<file path="config.mk">
export PLATFORM = ihp-sg13g2
export DESIGN_NAME = nd_array_reduce
export DESIGN_NICKNAME = d
export VERILOG_FILES = /design/src/rtl/nd_array_reduce.sv
export SDC_FILE = /design/constraint.sdc
export NUM_CORES = 2
export LEC_CHECK = 0
export BUFFER_PORTS_ARGS = -buffer_cell sg13g2_buf_2
export CAP_MARGIN = 20
export CORE_UTILIZATION = 68
export DETAILED_ROUTE_END_ITERATION = 12
export PLACE_DENSITY = 0.88
export SLEW_MARGIN = 10
export SYNTH_ARGS = -nofsm -noshare
export SYNTH_HDL_FRONTEND = slang
export SYNTH_SLANG_ARGS = --single-unit
</file>
<file path="constraint.sdc">
create_clock -name clk -period 4.8 [get_ports clk]
set_input_delay 0.24 -clock clk [delete_from_list [all_inputs] [get_ports clk]]
set_output_delay 0.24 -clock clk [all_outputs]
set_load 0.1 [all_outputs]
</file>
<file path="src/rtl/nd_array_reduce.sv">
// nd_array_reduce: D0 x D1 x D2 register array of W-bit elements with a random-access
// write/read port and a sequential reduction engine.
//
// A start pulse in IDLE sweeps every element in row-major order (k fastest), LANES elements
// per cycle, and produces an ACC_W-bit reduction. The array is owned by the engine while
// busy, so host writes are dropped during a sweep.
//
// Modes: 00 unsigned sum, 01 sign-extended sum, 10 increment-and-sum with write-back,
//        11 clear (write 0, result 0).
//
// Optional build macro REDUCE_MAX_EN adds max_out: the largest element seen by the last
// sweep (signed compare in mode 01, unsigned otherwise, post-write values in modes 10/11).
//
// Ports:
//   clk, rst_n                 clock (rising edge), asynchronous active-low reset
//   wr_en, wr_i/j/k, wr_data   host write, honoured only in IDLE and for in-range indices
//   rd_i/j/k, rd_data          combinational read, 0 for out-of-range indices
//   start, mode                begin a reduction (sampled only in IDLE), operation select
//   busy                       high from the first sweep cycle through the done cycle
//   done                       one-cycle pulse when result/ovf are valid
//   result, ovf                last reduction result and overflow flag, held until next done
//   max_out                    (REDUCE_MAX_EN only) maximum element of the last sweep
module nd_array_reduce #(
  parameter int unsigned D0    = 2,
  parameter int unsigned D1    = 3,
  parameter int unsigned D2    = 4,
  parameter int unsigned W     = 16,
  parameter int unsigned ACC_W = 32,
  parameter int unsigned LANES = 1,
  localparam int unsigned IW   = (D0 > 1) ? $clog2(D0) : 1,
  localparam int unsigned JW   = (D1 > 1) ? $clog2(D1) : 1,
  localparam int unsigned KW   = (D2 > 1) ? $clog2(D2) : 1
) (
  input  logic             clk,
  input  logic             rst_n,
  input  logic             wr_en,
  input  logic [IW-1:0]    wr_i,
  input  logic [JW-1:0]    wr_j,
  input  logic [KW-1:0]    wr_k,
  input  logic [W-1:0]     wr_data,
  input  logic [IW-1:0]    rd_i,
  input  logic [JW-1:0]    rd_j,
  input  logic [KW-1:0]    rd_k,
  output logic [W-1:0]     rd_data,
  input  logic             start,
  input  logic [1:0]       mode,
  output logic             busy,
  output logic             done,
  output logic [ACC_W-1:0] result,
`ifdef REDUCE_MAX_EN
  output logic [W-1:0]     max_out,
`endif
  output logic             ovf
);

  localparam int unsigned N  = D0 * D1 * D2;
  localparam int unsigned AW = (N > 1) ? $clog2(N) : 1;

  localparam logic [IW-1:0] ILast = IW'(D0 - 1);
  localparam logic [JW-1:0] JLast = JW'(D1 - 1);
  localparam logic [KW-1:0] KLast = KW'(D2 - LANES);
  localparam logic [KW-1:0] KStep = KW'(LANES);

  typedef enum logic [1:0] {StIdle, StSweep, StFin} state_e;

  state_e state_q, state_d;

  logic [W-1:0]     mem_q [N];
  logic [1:0]       mode_q;
  logic [IW-1:0]    i_q;
  logic [JW-1:0]    j_q;
  logic [KW-1:0]    k_q;
  logic [ACC_W-1:0] acc_q;
  logic             trk_q;
  logic [ACC_W-1:0] result_q;
  logic             ovf_q;

  // Row-major flat address of element [i][j][k].
  function automatic logic [AW-1:0] flat_addr(input logic [IW-1:0] i, input logic [JW-1:0] j,
                                              input logic [KW-1:0] k);
    logic [31:0] a;
    a = (32'(i) * D1 + 32'(j)) * D2 + 32'(k);
    return AW'(a);
  endfunction

  function automatic logic in_range(input logic [IW-1:0] i, input logic [JW-1:0] j,
                                    input logic [KW-1:0] k);
    return (32'(i) < D0) && (32'(j) < D1) && (32'(k) < D2);
  endfunction

  // ---------------------------------------------------------------------------
  // Host port
  // ---------------------------------------------------------------------------
  logic [AW-1:0] wr_addr, rd_addr;
  logic          wr_ok, rd_ok;

  assign wr_addr = flat_addr(wr_i, wr_j, wr_k);
  assign rd_addr = flat_addr(rd_i, rd_j, rd_k);
  assign wr_ok   = wr_en && (state_q == StIdle) && in_range(wr_i, wr_j, wr_k);
  assign rd_ok   = in_range(rd_i, rd_j, rd_k);
  assign rd_data = rd_ok ? mem_q[rd_addr] : '0;

  // ---------------------------------------------------------------------------
  // FSM
  // ---------------------------------------------------------------------------
  logic last_group;

  assign last_group = (i_q == ILast) && (j_q == JLast) && (k_q == KLast);

  always_ff @(posedge clk or negedge rst_n) begin
    if (!rst_n) begin
      state_q <= StIdle;
    end else begin
      state_q <= state_d;
    end
  end

  always_comb begin
    state_d = state_q;
    unique case (state_q)
      StIdle:  if (start) state_d = StSweep;
      StSweep: if (last_group) state_d = StFin;
      StFin:   state_d = StIdle;
      default: state_d = StIdle;
    endcase
  end

  assign busy = (state_q != StIdle);
  assign done = (state_q == StFin);

  // ---------------------------------------------------------------------------
  // Group datapath: LANES elements folded into the accumulator per cycle. Lanes are
  // chained so overflow is tracked on every per-element partial sum.
  // ---------------------------------------------------------------------------
  logic [AW-1:0]    base_addr;
  logic [AW-1:0]    lane_addr [LANES];
  logic [W-1:0]     val       [LANES];
  logic [ACC_W-1:0] addend    [LANES];
  logic [ACC_W:0]   psum      [LANES];
  logic [ACC_W-1:0] acc_nxt;
  logic             trk_nxt;

  assign base_addr = flat_addr(i_q, j_q, k_q);

  always_comb begin
    acc_nxt = acc_q;
    trk_nxt = trk_q;
    for (int l = 0; l < LANES; l++) begin
      lane_addr[l] = AW'(32'(base_addr) + 32'(l));
      val[l]       = mem_q[lane_addr[l]];
      addend[l]    = '0;
      unique case (mode_q)
        2'b00: addend[l] = ACC_W'(val[l]);
        2'b01: addend[l] = ACC_W'($signed(val[l]));
        2'b10: begin
          val[l]    = val[l] + 1'b1;
          addend[l] = ACC_W'(val[l]);
        end
        2'b11: val[l] = '0;
      endcase
      psum[l] = {1'b0, acc_nxt} + {1'b0, addend[l]};
      if (mode_q == 2'b01) begin
        // Signed overflow: like-signed operands producing a sum of the other sign.
        trk_nxt |= (acc_nxt[ACC_W-1] == addend[l][ACC_W-1]) &&
                   (psum[l][ACC_W-1] != acc_nxt[ACC_W-1]);
      end else begin
        trk_nxt |= psum[l][ACC_W];
      end
      acc_nxt = psum[l][ACC_W-1:0];
    end
  end

  // ---------------------------------------------------------------------------
  // Engine registers
  // ---------------------------------------------------------------------------
  always_ff @(posedge clk or negedge rst_n) begin
    if (!rst_n) begin
      mode_q   <= 2'b00;
      i_q      <= '0;
      j_q      <= '0;
      k_q      <= '0;
      acc_q    <= '0;
      trk_q    <= 1'b0;
      result_q <= '0;
      ovf_q    <= 1'b0;
    end else if ((state_q == StIdle) && start) begin
      mode_q <= mode;
      i_q    <= '0;
      j_q    <= '0;
      k_q    <= '0;
      acc_q  <= '0;
      trk_q  <= 1'b0;
    end else if (state_q == StSweep) begin
      acc_q <= acc_nxt;
      trk_q <= trk_nxt;
      if (last_group) begin
        // Publish at the edge into FIN so result is valid alongside done.
        result_q <= acc_nxt;
        ovf_q    <= trk_nxt;
        i_q      <= '0;
        j_q      <= '0;
        k_q      <= '0;
      end else if (k_q == KLast) begin
        k_q <= '0;
        if (j_q == JLast) begin
          j_q <= '0;
          i_q <= i_q + 1'b1;
        end else begin
          j_q <= j_q + 1'b1;
        end
      end else begin
        k_q <= k_q + KStep;
      end
    end
  end

  assign result = result_q;
  assign ovf    = ovf_q;

  // ---------------------------------------------------------------------------
  // Array storage: host writes in IDLE, engine write-back during SWEEP (modes 10/11).
  // ---------------------------------------------------------------------------
  always_ff @(posedge clk or negedge rst_n) begin
    if (!rst_n) begin
      for (int n = 0; n < N; n++) begin
        mem_q[n] <= '0;
      end
    end else if (state_q == StIdle) begin
      if (wr_ok) begin
        mem_q[wr_addr] <= wr_data;
      end
    end else if ((state_q == StSweep) && mode_q[1]) begin
      for (int l = 0; l < LANES; l++) begin
        mem_q[lane_addr[l]] <= val[l];
      end
    end
  end

`ifdef REDUCE_MAX_EN
  // ---------------------------------------------------------------------------
  // Running maximum of post-write element values.
  // ---------------------------------------------------------------------------
  logic [W-1:0] max_run_q, max_nxt, max_q;

  always_comb begin
    max_nxt = max_run_q;
    for (int l = 0; l < LANES; l++) begin
      if (mode_q == 2'b01) begin
        if ($signed(val[l]) > $signed(max_nxt)) max_nxt = val[l];
      end else if (val[l] > max_nxt) begin
        max_nxt = val[l];
      end
    end
  end

  always_ff @(posedge clk or negedge rst_n) begin
    if (!rst_n) begin
      max_run_q <= '0;
      max_q     <= '0;
    end else if ((state_q == StIdle) && start) begin
      // Signed sweeps start from the most negative value so all-negative arrays work.
      max_run_q <= (mode == 2'b01) ? {1'b1, {(W-1){1'b0}}} : '0;
    end else if (state_q == StSweep) begin
      max_run_q <= max_nxt;
      if (last_group) max_q <= max_nxt;
    end
  end

  assign max_out = max_q;
`endif

endmodule

</file>
# Word-level counts from Yosys, hierarchy flattened
# Index checks and enable logic that the tools add are counted.
dict set report classes {
  n_reduce_logical 21
  bitwise 6
  add_sub_neg 11
  eq_ne 12
  multipliers 3
  muxes 40
  order_cmp 7
}
# operator n
set op_table {}
lappend op_table {{2-to-1 mux 384 bit} 3}
lappend op_table {{bitwise mux 384 bit} 2}
lappend op_table {{binary-select mux 16 bit (select 5 bit)} 2}
lappend op_table {{demux 16 bit (select 5 bit)} 2}
lappend op_table {{2-to-1 mux 16 bit} 7}
lappend op_table {{case mux 32 bit (3 select lines)} 1}
lappend op_table {{2-to-1 mux 32 bit} 2}
lappend op_table {{adder 32 x 32 -> 33 bit} 1}
lappend op_table {{case mux 16 bit (2 select lines)} 1}
lappend op_table {{2-to-1 mux 2 bit} 11}
lappend op_table {{greater-or-equal comparator 6 bit, second input constant} 3}
lappend op_table {{inverter 5 -> 6 bit} 3}
lappend op_table {{adder 16 x 1 -> 16 bit, second input constant} 1}
lappend op_table {{adder 5 x 2 -> 5 bit} 3}
lappend op_table {{less-than comparator 6 x 1 -> 1 bit, second input constant} 2}
lappend op_table {{== test 2 bit, second input constant} 5}
lappend op_table {{adder 3 x 2 -> 3 bit} 3}
lappend op_table {{logical AND 1 bit} 9}
lappend op_table {{multiplier 1 x 2 -> 3 bit, second input constant} 3}
lappend op_table {{2-to-1 mux 1 bit} 8}
lappend op_table {{inequality test 2 bit, second input constant} 3}
lappend op_table {{AND reduction 2 bit} 3}
lappend op_table {{AND reduction 3 bit} 2}
lappend op_table {{nonzero test 2 bit} 3}
lappend op_table {{11 further kinds} 17}
dict set report totals {
  in_bits 32
  output_inout_bits 51
  ff_bits 459
  wordCells 133
}

# Logic depth before layout (Yosys ltp)
dict set report logic_depth {
  depth_word 16
  mapped_depth 28
  mapped_depth_nobuf 17
}

# Worst setup path after synthesis
# OpenSTA, ideal clock, no wires.
dict set report synth_path {
  path_kind {flip-flop to flip-flop}
  start {register j_q[0]}
  end {register acc_q[29]}
  t_required_ps 4681
  t_arrival_ps 3144
  path_stages_with_launch 28
  setup_ps 119
  n_path_buf 10
  synth_period_minus_slack_ps 3263
  slack_ps 1537
  cell_sequence {dfrbpq_1 buf_8 xnor2_1 buf_8 buf_8 buf_4 buf_4 mux2_1 mux4_1 a22oi_1 o21ai_1 buf_1 nand3b_1 nor4_2 mux2_1 o21ai_1 buf_1 buf_2 a22oi_1 a21o_1 a21oi_1 o21ai_1 buf_4 buf_16 nor3_1 nor2_2 a21o_1 a21o_1}
}
dict set report synth_via {
  elab_chain_len 11
}
# item line_no
set synth_lines {}
lappend synth_lines {{start, declared} 71} ;# logic [JW-1:0] j_q;
lappend synth_lines {{start signal, assigned} 209} ;# j_q <= j_q + 1'b1;
lappend synth_lines {{adder 3 x 2 -> 3 bit (*)} 82} ;# a = (32'(i) * D1 + 32'(j)) * D2 + 32'(k);
lappend synth_lines {{adder 5 x 2 -> 5 bit (*)} 82}
lappend synth_lines {{inverter 5 -> 6 bit (not written as such) (*)} 150} ;# val[l] = mem_q[lane_addr[l]];
lappend synth_lines {{binary-select mux 16 bit (select 5 bit) (*)} 150}
lappend synth_lines {{2-to-1 mux 16 bit (not written as such) (*) (2 in series)} 150}
lappend synth_lines {{adder 16 x 1 -> 16 bit} 156} ;# val[l] = val[l] + 1'b1;
lappend synth_lines {{case mux 32 bit (3 select lines) (*)} 152} ;# unique case (mode_q)
lappend synth_lines {{adder 32 x 32 -> 33 bit (*)} 161} ;# psum[l] = {1'b0, acc_nxt} + {1'b0, addend[l]};
lappend synth_lines {{2-to-1 mux 32 bit (*)} 193} ;# end else if (state_q == StSweep) begin
lappend synth_lines {{2-to-1 mux 32 bit (*)} 186} ;# end else if ((state_q == StIdle) && start) begin
lappend synth_lines {{end signal, assigned} 194} ;# acc_q <= acc_nxt;
lappend synth_lines {{end, declared} 73} ;# logic [ACC_W-1:0] acc_q;
# Mark *: on every way between the ends. The rest lies on a longest branch, timed or not. The select of a mux whose other input is x is not followed.
# A chain may end at the register's enable or synchronous reset.

# Worst setup path in the final report
dict set report layout_path {
  start {register k_q[0]}
  end {register acc_q[19]}
}
dict set report layout_via {
  elab_chain_len 10
}
# item line_no
set layout_lines {}
lappend layout_lines {{start, declared} 72} ;# logic [KW-1:0] k_q;
lappend layout_lines {{start signal, assigned} 212} ;# k_q <= k_q + KStep;
lappend layout_lines {{adder 5 x 2 -> 5 bit (*)} 82}
lappend layout_lines {{inverter 5 -> 6 bit (not written as such) (*)} 150}
lappend layout_lines {{binary-select mux 16 bit (select 5 bit) (*)} 150}
lappend layout_lines {{2-to-1 mux 16 bit (not written as such) (*) (2 in series)} 150}
lappend layout_lines {{adder 16 x 1 -> 16 bit} 156}
lappend layout_lines {{case mux 32 bit (3 select lines) (*)} 152}
lappend layout_lines {{adder 32 x 32 -> 33 bit (*)} 161}
lappend layout_lines {{2-to-1 mux 32 bit (*)} 193}
lappend layout_lines {{2-to-1 mux 32 bit (*)} 186}
# Marked as above.

==> flow_metrics.tcl <==
set metrics [dict create \
    violations "fanout limit" \
    cpLargestDelayFamily "compound AO/OA/AOI/OAI gates" \
    rsz0062_at_grt "false" \
    synth_area_mm2 0.0554 \
    worstPathCellList "buf_1 > buf_1 > buf_1 > mux4_1 > mux2_1 > a21o_1 > a221oi_1 > inv_1 > nand3b_1 > nor4_2 > nand4_1 > nand3b_1 > xor2_1 > nand4_1 > a221oi_1 > o21ai_1 > buf_2 > buf_2 > nor2_1 > a22oi_1 > a21o_1 > a21o_1" \
    cts_buffer_depth 3 \
    p_leak_nw 1770 \
    p_switching_w 0.00555 \
    peakVddDrop_v 0.00646 \
    core_area_mm2 0.0807 \
    fin_crit_sh_pct 95.7 \
    tritoncts "done" \
    grt_pass1_wl_mm 236 \
    synth_ff_type "dfrbpq_1" \
    synth_fp_nets 3403 \
    fin_setup_tns_ps 0 \
    avgSynthCellArea_um2 16.4 \
    r2r_cells 22 \
    cp-start-kind "register" \
    hold_depth 2 \
    pwr-share-seq_pct 39.8 \
    drt_iter0_markers 4763 \
    p_clk_share_pct 22.4 \
    layout_setup_ws_ps 204 \
    period_minus_slack_ps 4600 \
    cp.required_ps 5000 \
    routed_via_density 8.99 \
    whs_ps 115 \
    wirelength_mm 163 \
    overflow 0 \
    slew_headroom_pct 56.3 \
    reg2reg_from "k_q[0]" \
    finalWeightedCongestion 0.664 \
    seq_area_mm2 0.0225 \
    start_util_pct 68.6 \
    critPathSlowestCell "a221oi_1" \
    tightest_slew_ps 1100 \
    antenna_found_initial 0 \
    drv_slew 0 \
    rows 75 \
    grt_pass1_vias 29236 \
    yosys_warnings 1 \
    cts_max_level 4 \
    multi_input_area_mm2 0.0283 \
    max_cap_viol_count 0 \
    cp_num_buf_inv 6 \
    netlist_instances 3371 \
    syn2layout_area_growth_pct 7.50 \
    nWellTaps 0 \
    hold_path_class "in2reg" \
    arrival_ps 4800 \
    clock_skew_ps 8.92 \
    ys_ff_latch 459 \
    rr_endpoint "acc_q[19]" \
    die_h_um 320 \
    path_class "reg2reg" \
    yosys.cell_types.count 39 \
    ys_top_cells_by_area "dfrbpq_1 41%, mux4_1 13%, a22oi_1 7.9%" \
    p_int_w 0.0110 \
    max_freq_ghz 0.218 \
    combinationalPowerShare_pct 37.8 \
    wl_per_cell_um 45.4 \
    critPathCaptureType "register" \
    path_clk_slew_ps 20 \
    fillers 3113 \
    antennaDiodeCount 0 \
    clock_latency_ps 320 \
    cts-root-buf "buf_16" \
    nets 3606 \
    dr.pass1.iters 6 \
    wl_metal2_mm 62.2 \
    drc 0 \
    via_count 32184 \
    status "finished with violations" \
    powerDensity_mw_per_mm2 279 \
    dr_wl_metal4_mm 32.9 \
    drtAntennaViolNets 0 \
    cts.sinks 459 \
    dieArea_mm2 0.103 \
    min_from "mode[0]" \
    hold_end "mode_q[0]" \
    drv_fanout 1 \
    yosysTopAreaCellShare_pct 40.6 \
    wl_metal3_mm 63.0 \
    max_stage_delay_ps 450 \
    ys_seq_area_share_pct 40.6 \
    swShare_pct 33.5 \
    ios 83 \
    cts_resized 0 \
    hpwl_mm 120 \
    die_w_um 320 \
    reg2reg_slack_ps 200 \
    yosys.area.top_type "dfrbpq_1" \
    numCtsBuffers 75 \
    setup_violations 0 \
    grtUsageTotal_pct 20.0 \
    maxUsedRoutingLayer "Metal5" \
    place_ws_ps 196 \
    grt_max_degree 17 \
    finalHoldViolCount 0 \
    drive_gt1_share_pct 5.76 \
    numPortBuffers 82 \
    path_max_fanout 8 \
]
-- cell usage in the layout, fill, tap and decap left out, drive strengths merged --
master and instances:
buf 702, dfrbpq 459, a22oi 402, o21ai 327
nand2 310, nor2 309, a21oi 267, mux4 193
mux2 80, and2 74, nor3 64, nor2b 59
inv 53, a21o 47, xnor2 39, nand3 35
nor4 26, nand2b 25, a221oi 22, or2 15
xor2 15, nand4 15, and3 10, nand3b 9
and4 9, or3 8, or4 5
-- worst register-to-register path, stage delays in order (launching register included) --
cell and delay [ps]:
dfrbpq_1 310, buf_1 190, buf_1 290, buf_1 370, mux4_1 300, mux2_1 160, a21o_1 130, a221oi_1 450
inv_1 180, nand3b_1 90, nor4_2 80, nand4_1 80, nand3b_1 280, xor2_1 210, nand4_1 180, a221oi_1 260
o21ai_1 170, buf_2 140, buf_2 100, nor2_1 100, a22oi_1 140, a21o_1 150, a21o_1 110
-- cells by family after synthesis --
kind of cell,count (synthesis),synth area share (%)
xor+xnor,54,1.42
mux,273,15.9
compound gates,1065,19.3
simple gates,973,14.5
buf+inv,547,8.22
flops,459,40.6
-- per-stage QoR --
stage          instance area (um^2)  power [W]  utilization [%]  cells
3_5_place_dp                  55700     0.0125             69.1   3490
5_1_grt                       59500     0.0170             73.8   3579
2_1_floorplan                 55400     0.0111                -   3371
4_1_cts                       59500     0.0163             73.7   3572
3_3_place_gp                  55700     0.0123             69.1   3490
6_report                      59500     0.0166             73.8   3579
-- worst max-delay path by stage --
stage,start,endpoint,cells past startpoint
floorplan,j_q[0],acc_q[29],27
global placement,i_q,acc_q[19],21
detailed placement,k_q[1],acc_q[29],20
CTS,k_q[1],acc_q[29],20
global route,k_q[0],result[19],22
finish,k_q[0],acc_q[19],22
-- power groups by stage --
stage / logic (W) / registers (W) / clock network, W
final: 0.00627 / 0.00661 / 0.00372
after global routing: 0.00651 / 0.00664 / 0.00382
after CTS: 0.00600 / 0.00657 / 0.00368
after detailed placement: 0.00589 / 0.00660 / 0
after global placement: 0.00571 / 0.00656 / 0
after floorplan: 0.00461 / 0.00646 / 0
-- state kept, by name, indices dropped and copies added (netlist names) --
name     flops
mem_q      384
acc_q       32
result      32
j_q          2
k_q          2
mode_q       2
state_q      2
i_q          1
ovf          1
trk_q        1
-- area by class of cell --
cell class | instances | share of cell area (%)
clock buffer | 82 | 6.25
inverter | 53 | 0.494
multi-input combinational | 2365 | 47.6
sequential | 459 | 37.8
timing repair buffer | 620 | 7.88
-- Yosys cell counts (5+ instances only) --
cell type	number
nor4_1	22
xor2_1	15
nor3_1	61
and4_1	9
or2_1	15
nor2_2	7
buf_1	412
o21ai_1	327
a22oi_1	402
a221oi_1	22
dfrbpq_1	459
a21oi_1	265
mux2_1	80
nand3b_1	9
or4_1	5
mux4_1	193
nor2_1	302
nand3_1	35
buf_8	17
nand4_1	15
and2_1	74
nor2b_1	58
buf_16	5
or3_1	8
nand2_1	310
a21o_1	47
inv_1	52
buf_4	17
xnor2_1	39
nand2b_1	24
buf_2	43
and3_1	9
-- routing by layer --
metal	vias up	track usage [%]
Metal4	471	7.46
Metal3	3866	28.0
Metal5	-	0.754
Metal2	14691	46.3
Metal1	13156	-
-- timing repair --
action                     CTS  global route
setup endpoints to repair    0            21
hold buffers                 0             0
setup buffers                0             7
No activity file was read; power rests on OpenSTA's default activity.
